===== config.mk =====
export PLATFORM = ihp-sg13g2
export DESIGN_NAME = sc_sng_sequencer
export DESIGN_NICKNAME = d
export VERILOG_FILES = /design/src/rtl/sc_pkg.sv /design/src/rtl/sc_ones_counter.sv /design/src/rtl/sc_sng_sequencer.sv
export SDC_FILE = /design/constraint.sdc
export NUM_CORES = 1
export LEC_CHECK = 0
export ABC_AREA = 1
export BUFFER_PORTS_ARGS = -buffer_cell sg13g2_buf_2
export CAP_MARGIN = 10
export CORE_MARGIN = 20
export CORE_UTILIZATION = 49
export DETAILED_ROUTE_END_ITERATION = 10
export PLACE_DENSITY_LB_ADDON = 0.2
export REMOVE_ABC_BUFFERS = 1
export SETUP_SLACK_MARGIN = 0.02
export SYNTH_ARGS = -nofsm -noshare
export SYNTH_HDL_FRONTEND = slang
export SYNTH_HIERARCHICAL = 1
export SYNTH_SLANG_ARGS = --single-unit

===== constraint.sdc =====
create_clock -name clk -period 1.3 [get_ports clk]
set_clock_uncertainty 0.2 [all_clocks]
set_input_delay 0.195 -clock clk [delete_from_list [all_inputs] [get_ports clk]]
set_output_delay 0.195 -clock clk [all_outputs]
set_load 0.05 [all_outputs]

===== src/rtl/sc_pkg.sv =====
// Shared definitions for the stochastic-computing datapath.
// Contents: sequencer state enum and the full stream-length helper.
package sc_pkg;

  typedef enum logic [1:0] {
    IDLE = 2'd0,
    CLR  = 2'd1,
    RUN  = 2'd2,
    DONE = 2'd3
  } sc_seq_state_t;

  // Full LFSR period for a WIDTH-bit generator.
  function automatic int unsigned full_len(input int unsigned width);
    return (32'd1 << width) - 32'd1;
  endfunction

endpackage


===== src/rtl/sc_ones_counter.sv =====
// WIDTH-bit counter with synchronous clear and a 1-bit increment.
// Ports: clk, rst_n (async active-low), clr (sync clear, has priority),
//        en (advance enable), inc (bit added when enabled), count (value).
module sc_ones_counter #(
  parameter int unsigned WIDTH = 8
) (
  input  logic             clk,
  input  logic             rst_n,
  input  logic             clr,
  input  logic             en,
  input  logic             inc,
  output logic [WIDTH-1:0] count
);

  always_ff @(posedge clk or negedge rst_n) begin
    if (!rst_n) begin
      count <= '0;
    end else if (clr) begin
      count <= '0;
    end else if (en) begin
      count <= count + WIDTH'(inc);
    end
  end

endmodule


===== src/rtl/sc_sng_sequencer.sv =====
// Run controller for the LFSR SNG bank: accepts one job, reseeds and runs
// the SNG bank for the target length, counts ones on z_bit and returns
// the ones count and cycles used on a valid/ready result port.
// Ports: clk, rst_n; in_valid/in_ready/in_bxs[/in_len] job request;
//        sng_bxs/sng_clr/sng_en SNG bank control; z_bit SC output bit;
//        out_valid/out_ready/out_count/out_len result; busy status.
// Build option: SC_EARLY_TERM_EN adds in_len and et_stop; without it
//        every job runs the full 2^WIDTH-1 cycles.
module sc_sng_sequencer
  import sc_pkg::*;
#(
  parameter int unsigned WIDTH      = 8,
  parameter int unsigned NUM_INPUTS = 8
) (
  input  logic                        clk,
  input  logic                        rst_n,
  input  logic                        in_valid,
  output logic                        in_ready,
  input  logic [NUM_INPUTS*WIDTH-1:0] in_bxs,
`ifdef SC_EARLY_TERM_EN
  input  logic [WIDTH-1:0]            in_len,
  input  logic                        et_stop,
`endif
  output logic [NUM_INPUTS*WIDTH-1:0] sng_bxs,
  output logic                        sng_clr,
  output logic                        sng_en,
  input  logic                        z_bit,
  output logic                        out_valid,
  input  logic                        out_ready,
  output logic [WIDTH-1:0]            out_count,
  output logic [WIDTH-1:0]            out_len,
  output logic                        busy
);

  localparam logic [WIDTH-1:0] FULL = WIDTH'(full_len(WIDTH));

  sc_seq_state_t    state;
  logic [WIDTH-1:0] target;
  logic [WIDTH-1:0] cyc;
  logic             last_c;

  // Target length and end-of-run detection.
`ifdef SC_EARLY_TERM_EN
  always_ff @(posedge clk or negedge rst_n) begin
    if (!rst_n) begin
      target <= FULL;
    end else if (state == IDLE && in_valid) begin
      target <= (in_len == '0) ? FULL : in_len;
    end
  end

  assign last_c = (cyc == target - WIDTH'(1)) || et_stop;
`else
  assign target = FULL;
  assign last_c = (cyc == target - WIDTH'(1));
`endif

  // Control FSM; all outputs registered alongside the state.
  always_ff @(posedge clk or negedge rst_n) begin
    if (!rst_n) begin
      state     <= IDLE;
      in_ready  <= 1'b1;
      busy      <= 1'b0;
      sng_clr   <= 1'b0;
      sng_en    <= 1'b0;
      out_valid <= 1'b0;
      sng_bxs   <= '0;
    end else begin
      case (state)
        IDLE: begin
          if (in_valid) begin
            sng_bxs  <= in_bxs;
            in_ready <= 1'b0;
            busy     <= 1'b1;
            sng_clr  <= 1'b1;
            state    <= CLR;
          end
        end
        CLR: begin
          sng_clr <= 1'b0;
          sng_en  <= 1'b1;
          state   <= RUN;
        end
        RUN: begin
          // The final cycle still counts; the counters see sng_en high.
          if (last_c) begin
            sng_en    <= 1'b0;
            out_valid <= 1'b1;
            state     <= DONE;
          end
        end
        DONE: begin
          if (out_ready) begin
            out_valid <= 1'b0;
            in_ready  <= 1'b1;
            busy      <= 1'b0;
            state     <= IDLE;
          end
        end
        default: begin
          state <= IDLE;
        end
      endcase
    end
  end

  // Ones on z_bit; frozen outside RUN so it doubles as the result field.
  sc_ones_counter #(.WIDTH(WIDTH)) u_ones (
    .clk   (clk),
    .rst_n (rst_n),
    .clr   (sng_clr),
    .en    (sng_en),
    .inc   (z_bit),
    .count (out_count)
  );

  // Cycles run; also the result length.
  sc_ones_counter #(.WIDTH(WIDTH)) u_cyc (
    .clk   (clk),
    .rst_n (rst_n),
    .clr   (sng_clr),
    .en    (sng_en),
    .inc   (1'b1),
    .count (cyc)
  );

  assign out_len = cyc;

endmodule


==> flow_metrics.env, run 1 <==
export IMPL_fin_hold_ws_ns=0.05954
export IMPL_postRouteAntennaNets=0
export IMPL_dieWidth_um=153.5
export IMPL_drive_gt1_share_pct=36.09
export IMPL_grt_overflow=0
export IMPL_setup_viol=0
export IMPL_firstDrtPassIters=4
export IMPL_maxSlewHeadroom_pct=90.85
export IMPL_crit_required_ns=1.30
export IMPL_clk_latency_ns=0.33
export IMPL_cts_setup_buffers=0
export IMPL_die_h_um=153.5
export IMPL_p_leak_nw=273.7
export IMPL_cp_start_kind="input pin"
export IMPL_drv_fanout=1
export IMPL_cp_max_fo=4
export IMPL_num_antenna_cells=0
export IMPL_metal3_length_um=6013
export IMPL_crit_arrival_ns=1.21
export IMPL_cts_sinks=87
export IMPL_tightest_slew_ns=0.2295
export IMPL_tap_cell_count=0
export IMPL_final_nets=594
export IMPL_ios=154
export IMPL_syn_avg_cell_area_um2=24.39
export IMPL_numCtsBuffers=17
export IMPL_synthCells=259
export IMPL_antenna_found_initial=0
export IMPL_dp_hpwl_um=10600
export IMPL_clk_pin_slew_ns=0.03
export IMPL_grtUsageTotal_pct=8.632
export IMPL_end_kind="register"
export IMPL_synth_distinct_cells=20
export IMPL_max_freq_mhz=830.6
export IMPL_layout_commonest_cell="buf_2"
export IMPL_routedWlPerCell_um=28.13
export IMPL_metal2Wirelength_um=8761
export IMPL_period_needed_ns=1.204
export IMPL_grt_pass1_wl_um=22160
export IMPL_dieArea_um2=23570
export IMPL_grt_setup_unrepaired="no"
export IMPL_finalHoldViolCount=0
export IMPL_drt_wl_total_um=14970
export IMPL_gp_congestion=0.5816
export IMPL_drtIter0Drc=80
export IMPL_ir_drop_mv=12.34
export IMPL_synth_cell_area_um2=6316
export IMPL_yosysSeqAreaShare_pct=67.48
export IMPL_slew_violations=0
export IMPL_htreeDepth=4
export IMPL_wl_metal4_um=190
export IMPL_port_buffers=153
export IMPL_power_density_nw_per_um2=1188
export IMPL_fin_crit_sh_pct=92.61
export IMPL_cap_violations=0
export IMPL_ctsLongestPathBuffers=2
export IMPL_cts_resized=0
export IMPL_grt_pass1_vias=3019
export IMPL_viasPerCell=5.220
export IMPL_grt_max_degree=17
export IMPL_core_um2=12420
export IMPL_violations="max-fanout violations"
export IMPL_rows=29
export IMPL_start_util_pct=50.86
export IMPL_synth_seq_cells=87
export IMPL_area_delta_synth_final_pct=50.13
export IMPL_min_path_type="in2reg"
export IMPL_drc_errors=0
export IMPL_cts_tree="built"
export IMPL_final_cell_mix="159 x buf_2, 87 x dfrbpq_1, 67 x dlygate4sd3_1"
export IMPL_cts_root_buf="buf_4"
export IMPL_setup_tns_ns=0
export IMPL_outcome="finished, violations left"
export IMPL_ys_warnings_count=5
export IMPL_vias=2777
export IMPL_path_class="in2reg"
==> kinds of logic (layout without fill, tap and decap cells) <==
family,after synthesis,after routing,share of synthesized area [%]
AND/OR/NAND/NOR,67,67,9.250
multiplexers,64,64,18.39
buffers and inverters,30,302,3.304
other,1,2,0.1149
flip-flops,87,87,67.48
AO/OA/AOI/OAI,10,10,1.465
==> what timing repair did <==
action                                 CTS  global route
hold buffers                            67             0
endpoints found under the hold margin   71             0
setup endpoints to repair                0             0
==> layer usage <==
layer   track usage, %  vias up  part of all wire [%]
Metal3           12.29       34                    40
Metal1               -     1483                     -
Metal4          0.1165        0                   1.3
Metal5               0        -                     0
Metal2           23.53     1260                    59
==> path summary, 6_finish.rpt <==
path	cells after the start	end	slack [ns]	from
max	8	u_ones/count[6]$_DFFE_PN0P_	0.1	z_bit
min	4	sng_bxs[24]$_DFFE_PN0P_	0.06	in_valid
max reg2reg	5	sng_bxs[2]$_DFFE_PN0P_	0.11	state[0]$_DFFE_PN0P_
min reg2reg	2	u_ones/count[0]$_DFFE_PN0P_	0.11	u_ones/count[0]$_DFFE_PN0P_
max in group asynchronous	4	sng_bxs[13]$_DFFE_PN0P_	0.29	rst_n
min in group asynchronous	3	sng_bxs[42]$_DFFE_PN0P_	0.34	rst_n
==> report_power, final <==
group | switching, mW | total [mW] | internal [mW]
clock network | 0.652 | 1.60 | 0.947
logic | 2.59 | 4.08 | 1.49
registers | 0.443 | 5.58 | 5.14
==> worst max-delay path, cell delays in order <==
cell and delay (ns):
dlygate4sd3_1 0.35, buf_2 0.08, nand2_2 0.05, nor3_2 0.14, nand2_2 0.09, nor2_2 0.11, nand2_1 0.09, a21oi_1 0.09
==> metrics by stage <==
step                cells  power (mW)  util, %  worst slack, ns  instance area [µm²]
floorplan             253       8.235        -          -0.3327                 6243
global placement      439       9.466    64.00           0.1824                 7947
detailed placement    439       9.530    64.00           0.1284                 7947
CTS                   532       11.26    76.36          0.09587                 9482
global route          532       11.66    76.36          0.03050                 9482
finish                532       11.26    76.36          0.09607                 9482
==> Yosys cell counts <==
library cell | count | area, µm²
nor2b_1 | 6 | 54.43
nand2_1 | 19 | 137.9
a22oi_1 | 1 | 10.85
buf_4 | 3 | 43.55
nor2_1 | 14 | 101.6
a21oi_1 | 4 | 36.29
nand4_1 | 2 | 21.77
and3_1 | 1 | 12.70
mux2_1 | 64 | 1161
nand2_2 | 5 | 54.43
dfrbpq_1 | 87 | 4262
inv_1 | 21 | 114.3
o21ai_1 | 5 | 45.36
buf_2 | 4 | 36.29
nand3_1 | 5 | 45.36
tiehi | 1 | 7.258
nor3_1 | 10 | 90.72
inv_2 | 2 | 14.52
nor3_2 | 2 | 32.66
nor2_2 | 3 | 32.66
==> area by class of cell <==
type | instances | area, µm²
Clock buffer | 17 | 391.9
Inverter | 23 | 128.8
Clock inverter | 9 | 48.99
Timing Repair Buffer | 253 | 2798
Tie cell | 2 | 14.52
Fill cell | 482 | 2936
Sequential cell | 87 | 4262
Multi-Input combinational cell | 141 | 1838
==> registers in the layout, indices dropped and copies added, names as in the netlist <==
signal        cells
in_ready          1
u_ones/count      8
u_cyc/count       8
sng_bxs          64
out_valid         1
busy              1
sng_en            1
state             2
sng_clr           1
No activity file was read; power rests on OpenSTA's default activity.
==> run 2, diff against run 1 <==
Settings changed: ABC_AREA 1 to default, CORE_UTILIZATION 49 to 50.
==> flow_metrics.env, run 2 <==
export IMPL_path_class="reg2reg"
export IMPL_min_path_type="in2reg"
export IMPL_cap_violations=0
export IMPL_grt_pass1_vias=3076
export IMPL_cp_max_fo=8
export IMPL_grt_pass1_wl_um=24390
export IMPL_synth_xor_area_share_pct=1.313
export IMPL_final_nets=602
export IMPL_viasPerCell=5.469
export IMPL_ios=154
export IMPL_power_density_nw_per_um2=676.4
export IMPL_total_power_mw=6.658
export IMPL_min_delay_start="in_valid"
export IMPL_outcome="finished, violations left"
export IMPL_synth_cell_area_um2=6633
export IMPL_maxSlewHeadroom_pct=91.00
export IMPL_use_metal2_pct=25.78
export IMPL_cp_start_kind="register"
export IMPL_synthCells=255
export IMPL_area_delta_synth_final_pct=48.39
export IMPL_ys_top_cells_by_count="87 x dfrbpq_1, 57 x mux2_2, 19 x nor2_1"
export IMPL_grt_setup_unrepaired="no"
export IMPL_port_buffers=153
export IMPL_synth_distinct_cells=24
export IMPL_p_leak_nw=274.2
export IMPL_dieArea_um2=24080
export IMPL_crit_arrival_ns=1.22
export IMPL_cts_sinks=87
export IMPL_tap_cell_count=0
export IMPL_yosysSeqAreaShare_pct=64.25
export IMPL_cts_root_buf="buf_4"
export IMPL_core_um2=12580
export IMPL_max_freq_mhz=832.6
export IMPL_synth_area_leaders="dfrbpq_1 64%, mux2_2 17%, mux2_1 3.6%"
export IMPL_cts_tree="built"
export IMPL_die_h_um=155.2
export IMPL_drive_gt1_share_pct=44.44
export IMPL_synthSimpleGateAreaFrac_pct=8.069
export IMPL_postRouteAntennaNets=0
export IMPL_slew_violations=0
export IMPL_drc_errors=0
export IMPL_dp_cells=447
export IMPL_ctsLongestPathBuffers=2
export IMPL_end_kind="register"
export IMPL_largest_register_ffs=64
export IMPL_cts_setup_buffers=0
export IMPL_grt_max_degree=17
export IMPL_biggestRegsByFlops="sng_bxs: 64 flops, u_cyc/count: 8 flops, u_ones/count: 8 flops"
export IMPL_ir_drop_mv=9.053
export IMPL_layout_commonest_cell="buf_2"
export IMPL_rows=29
export IMPL_setup_viol=0
export IMPL_yosysTopAreaCell="dfrbpq_1"
export IMPL_ys_warnings_count=5
export IMPL_htreeDepth=4
export IMPL_violations="max-fanout violations"
export IMPL_start_util_pct=52.75
export IMPL_tightest_slew_ns=0.2256
export IMPL_synth_top_area_share_pct=64.25
export IMPL_startpoint="state[0]$_DFFE_PN0P_"
export IMPL_numCtsBuffers=17
export IMPL_finalHoldViolCount=0
export IMPL_regMostFlops="sng_bxs"
export IMPL_fin_crit_sh_pct=92.39
export IMPL_use_metal4_pct=0.1536
export IMPL_grt_busiest_layer="Metal2"
export IMPL_crit_required_ns=1.32
export IMPL_clk_latency_ns=0.33
export IMPL_routedWlPerCell_um=31.26
export IMPL_fin_cells=540
export IMPL_drtIter0Drc=129
export IMPL_dp_hpwl_um=11430
export IMPL_r2r_start="state[0]$_DFFE_PN0P_"
export IMPL_vias=2953
export IMPL_final_area_um2=9843
export IMPL_antenna_found_initial=0
export IMPL_synth_compound_area_share_pct=2.270
export IMPL_synthMuxAreaShare_pct=20.71
export IMPL_num_antenna_cells=0
export IMPL_final_cell_mix="154 x buf_2, 87 x dfrbpq_1, 67 x dlygate4sd3_1"
export IMPL_grt_overflow=0
export IMPL_dpl_cell_area_um2=8295
export IMPL_drt_wl_total_um=16880
export IMPL_grtUsageTotal_pct=9.414
export IMPL_firstDrtPassIters=4
export IMPL_drv_fanout=1
export IMPL_period_needed_ns=1.201
export IMPL_yosysMostFrequentCell="dfrbpq_1"
export IMPL_use_metal3_pct=13.30
export IMPL_ys_flop_type="dfrbpq_1"
export IMPL_gp_congestion=0.5716
export IMPL_dieWidth_um=155.2
export IMPL_clk_pin_slew_ns=0.04
export IMPL_synth_seq_cells=87
export IMPL_synth_comb_area_leader="multiplexers"
export IMPL_syn_avg_cell_area_um2=26.01
-- run 2: cells by family (layout without fill, tap and decap cells) --
| kind of cell | Yosys count | after routing |
|---|---|---|
| flip-flops | 87 | 87 |
| multiplexers | 70 | 70 |
| AND/OR/NAND/NOR | 59 | 59 |
| AO/OA/AOI/OAI | 16 | 16 |
| buffers and inverters | 16 | 298 |
| XOR/XNOR | 6 | 6 |
| other | 1 | 4 |
-- run 2: cell type report --
class	instances	area [µm²]
tie cells	4	29.03
clock inverters	9	48.99
fillers	435	2732
clock buffers	17	391.9
multi-input cells	151	2146
flip-flops and latches	87	4262
inverters	7	38.10
repair buffers	265	2927
-- run 2: timing repair --
item | in CTS | in global routing
setup endpoints to repair | 0 | 3
endpoints found under the hold margin | 76 | 0
hold buffers | 67 | 0
gates resized for setup | 0 | 3
-- run 2: path summary, 6_finish.rpt --
path                       cells past startpoint                     endpoint  slack (ns)
min in group asynchronous                      2  u_ones/count[5]$_DFFE_PN0P_        0.28
min reg2reg                                    2        out_valid$_DFFE_PN0P_        0.12
max                                            5      sng_bxs[38]$_DFFE_PN0P_         0.1
max in group asynchronous                      4      sng_bxs[17]$_DFFE_PN0P_        0.24
min                                            5          sng_clr$_DFFE_PN0P_        0.03
max reg2reg                                    5      sng_bxs[38]$_DFFE_PN0P_         0.1
-- run 2: where the power goes --
group | internal (mW) | switching [mW]
logic | 0.437 | 0.565
clock network | 0.949 | 0.706
registers | 3.86 | 0.141
-- run 2: metrics by stage --
stage | setup TNS [ns] | setup slack (ns) | hold WS, ns | utilization (%)
2_1_floorplan | -44.97 | -0.7064 | 0.09201 | -
3_3_place_gp | 0 | 0.02163 | 0.09403 | 65.96
3_5_place_dp | 0 | 0.001575 | 0.1093 | 65.96
4_1_cts | 0 | 0.04748 | 0.02233 | 78.17
5_1_grt | 0 | 0.04810 | 0.04750 | 78.27
6_report | 0 | 0.09899 | 0.02752 | 78.27
-- run 2: routing by layer --
| metal | wire length [µm] | part of all wire (%) | vias up |
|---|---|---|---|
| Metal5 | 0 | 0 | - |
| Metal4 | 196 | 1.2 | 0 |
| Metal3 | 6861 | 41 | 34 |
| Metal2 | 9826 | 58 | 1394 |
| Metal1 | - | - | 1525 |
-- run 2: critical path: stages (launching register included) --
cell	delay [ns]
dfrbpq_1	0.21
inv_1	0.05
and2_1	0.14
buf_4	0.15
buf_4	0.14
mux2_2	0.20
==> run 3, diff against run 2 <==
Settings changed: CORE_UTILIZATION 50 to 30, RECOVER_POWER from default to 50.
==> flow_metrics.env, run 3 (same netlist as run 2, synthesis figures left out) <==
export IMPL_slew_violations=0
export IMPL_largest_register_ffs=64
export IMPL_clk_latency_ns=0.29
export IMPL_cts_sinks=87
export IMPL_crit_required_ns=1.27
export IMPL_ctsLongestPathBuffers=2
export IMPL_cp_max_fo=4
export IMPL_cp_top_family="buffers and inverters"
export IMPL_r2r_setup_slack_ns=0.12
export IMPL_worstReg2RegEnd="u_ones/count[7]$_DFFE_PN0P_"
export IMPL_cp_slowest_cell="dlygate4sd3_1"
export IMPL_final_util_pct=47.40
export IMPL_wl_metal4_um=9
export IMPL_gp_congestion=0.5562
export IMPL_p_comb_share_pct=12.7
export IMPL_grt_setup_unrepaired="no"
export IMPL_dp_hpwl_um=11780
export IMPL_ios=154
export IMPL_fin_cells=537
export IMPL_pwr_share_clk_pct=35.3
export IMPL_finalHoldViolCount=0
export IMPL_vias=2730
export IMPL_cap_violations=0
export IMPL_final_area_um2=10100
export IMPL_cts_root_buf="buf_8"
export IMPL_p_leak_nw=787.1
export IMPL_cp_start_kind="input pin"
export IMPL_grtUsageTotal_pct=5.923
export IMPL_worstPathCellList="dlygate4sd3_1 -> buf_2 -> nand4_1 -> nor3_1 -> mux2_1"
export IMPL_min_delay_start="in_valid"
export IMPL_p_sw_mw=1.566
export IMPL_drt_wl_total_um=15480
export IMPL_p_int_mw=6.153
export IMPL_total_power_mw=7.720
export IMPL_grt_pass1_wl_um=23200
export IMPL_grt_max_degree=17
export IMPL_antenna_found_initial=0
export IMPL_biggestRegsByFlops="sng_bxs: 64 flops, u_cyc/count: 8 flops, u_ones/count: 8 flops"
export IMPL_start_util_pct=31.14
export IMPL_post_place_ws_ns=-0.07870
export IMPL_num_antenna_cells=0
export IMPL_r2r_cells=3
export IMPL_min_path_type="in2reg"
export IMPL_routedWlPerCell_um=28.83
export IMPL_power_density_nw_per_um2=764.5
export IMPL_postRouteAntennaNets=0
export IMPL_grt_pass1_vias=3083
export IMPL_ir_drop_mv=13.98
export IMPL_r2r_start="sng_en$_DFFE_PN0P_"
export IMPL_setup_tns_ns=0
export IMPL_drc_errors=0
export IMPL_layout_commonest_cell="buf_2"
export IMPL_fin_hold_ws_ns=0.06978
export IMPL_numCtsBuffers=17
export IMPL_max_freq_mhz=817.5
export IMPL_period_needed_ns=1.223
export IMPL_cts_setup_buffers=0
export IMPL_metal3_length_um=7264
export IMPL_tap_cell_count=0
export IMPL_dpl_cell_area_um2=8344
export IMPL_setup_viol=0
export IMPL_switching_share_pct=20.29
export IMPL_grt_overflow=0
export IMPL_path_class="in2reg"
export IMPL_drv_fanout=1
export IMPL_viasPerCell=5.084
export IMPL_drtIter0Drc=47
export IMPL_cts_tree="built"
export IMPL_drive_gt1_share_pct=33.52
export IMPL_power_frac_seq_pct=52.0
export IMPL_worst_path_stages=5
export IMPL_dieWidth_um=188.7
export IMPL_htreeDepth=4
export IMPL_final_cell_mix="95 x buf_2, 90 x buf_1, 87 x dfrbpq_1"
export IMPL_crit_arrival_ns=1.20
export IMPL_tightest_slew_ns=0.2518
export IMPL_area_delta_synth_final_pct=52.24
export IMPL_die_h_um=188.7
export IMPL_dp_cells=444
export IMPL_whs_endpoint="sng_clr$_DFFE_PN0P_"
export IMPL_hold_path_depth=5
export IMPL_firstDrtPassIters=4
export IMPL_metal2Wirelength_um=8207
export IMPL_critPathMaxStageDelay_ns=0.34
export IMPL_rows=38
export IMPL_final_nets=599
export IMPL_maxSlewHeadroom_pct=89.96
export IMPL_filler_cell_count=1226
export IMPL_fin_crit_sh_pct=94.10
export IMPL_outcome="finished, violations left"
export IMPL_dieArea_um2=35610
export IMPL_port_buffers=153
export IMPL_clk_pin_slew_ns=0.03
export IMPL_core_um2=21300
export IMPL_critPathBufInv=2
export IMPL_fin_ws_ns=0.07672
export IMPL_regMostFlops="sng_bxs"
export IMPL_end_kind="register"
export IMPL_violations="max-fanout violations"
==> run 3: layout make-up <==
class	instances	area, µm²	area share (%)
Clock inverter	9	48.99	0.4851
Sequential cell	87	4262	42.20
Timing Repair Buffer	262	2827	27.99
Inverter	7	38.10	0.3773
Multi-Input combinational cell	151	2145	21.24
Clock buffer	17	749.3	7.420
Tie cell	4	29.03	0.2875
==> run 3: metal layers <==
metal   track usage, %  part of all wire [%]
Metal5               0                     0
Metal2           14.12                    53
Metal3           10.02                    47
Metal4               0                 0.058
==> run 3: worst reg2reg max path, stage delays in order, from the launching register on <==
cell and delay [ns]:
dfrbpq_1 0.27, nand4_1 0.23, nor3_1 0.18, mux2_1 0.18
==> run 3: what timing repair did <==
item,in CTS,in global routing
gates resized for setup,0,1
hold endpoints to repair,70,0
hold buffers,67,0
endpoints found under the setup margin,0,29
==> run 3: power groups by stage <==
stage / clock network (mW) / registers [mW] / logic [mW]
after floorplan: 0 / 4.32 / 0.238
after global routing: 2.88 / 4.04 / 1.05
final: 2.72 / 4.01 / 0.982
after CTS: 2.78 / 4.02 / 0.999
after global placement: 0 / 4.04 / 0.862
after detailed placement: 0 / 4.05 / 0.872
==> run 3: how the worst max path moves through the flow <==
stage / slack [ns] / end / startpoint
floorplan: -0.71 / sng_bxs[0]$_DFFE_PN0P_ / in_valid
global placement: -0.05 / sng_bxs[4]$_DFFE_PN0P_ / in_valid
detailed placement: -0.08 / sng_bxs[1]$_DFFE_PN0P_ / in_valid
CTS: 0.04 / sng_bxs[1]$_DFFE_PN0P_ / state[0]$_DFFE_PN0P_
global route: 0.02 / sng_bxs[10]$_DFFE_PN0P_ / rst_n
finish: 0.08 / u_ones/count[7]$_DFFE_PN0P_ / z_bit
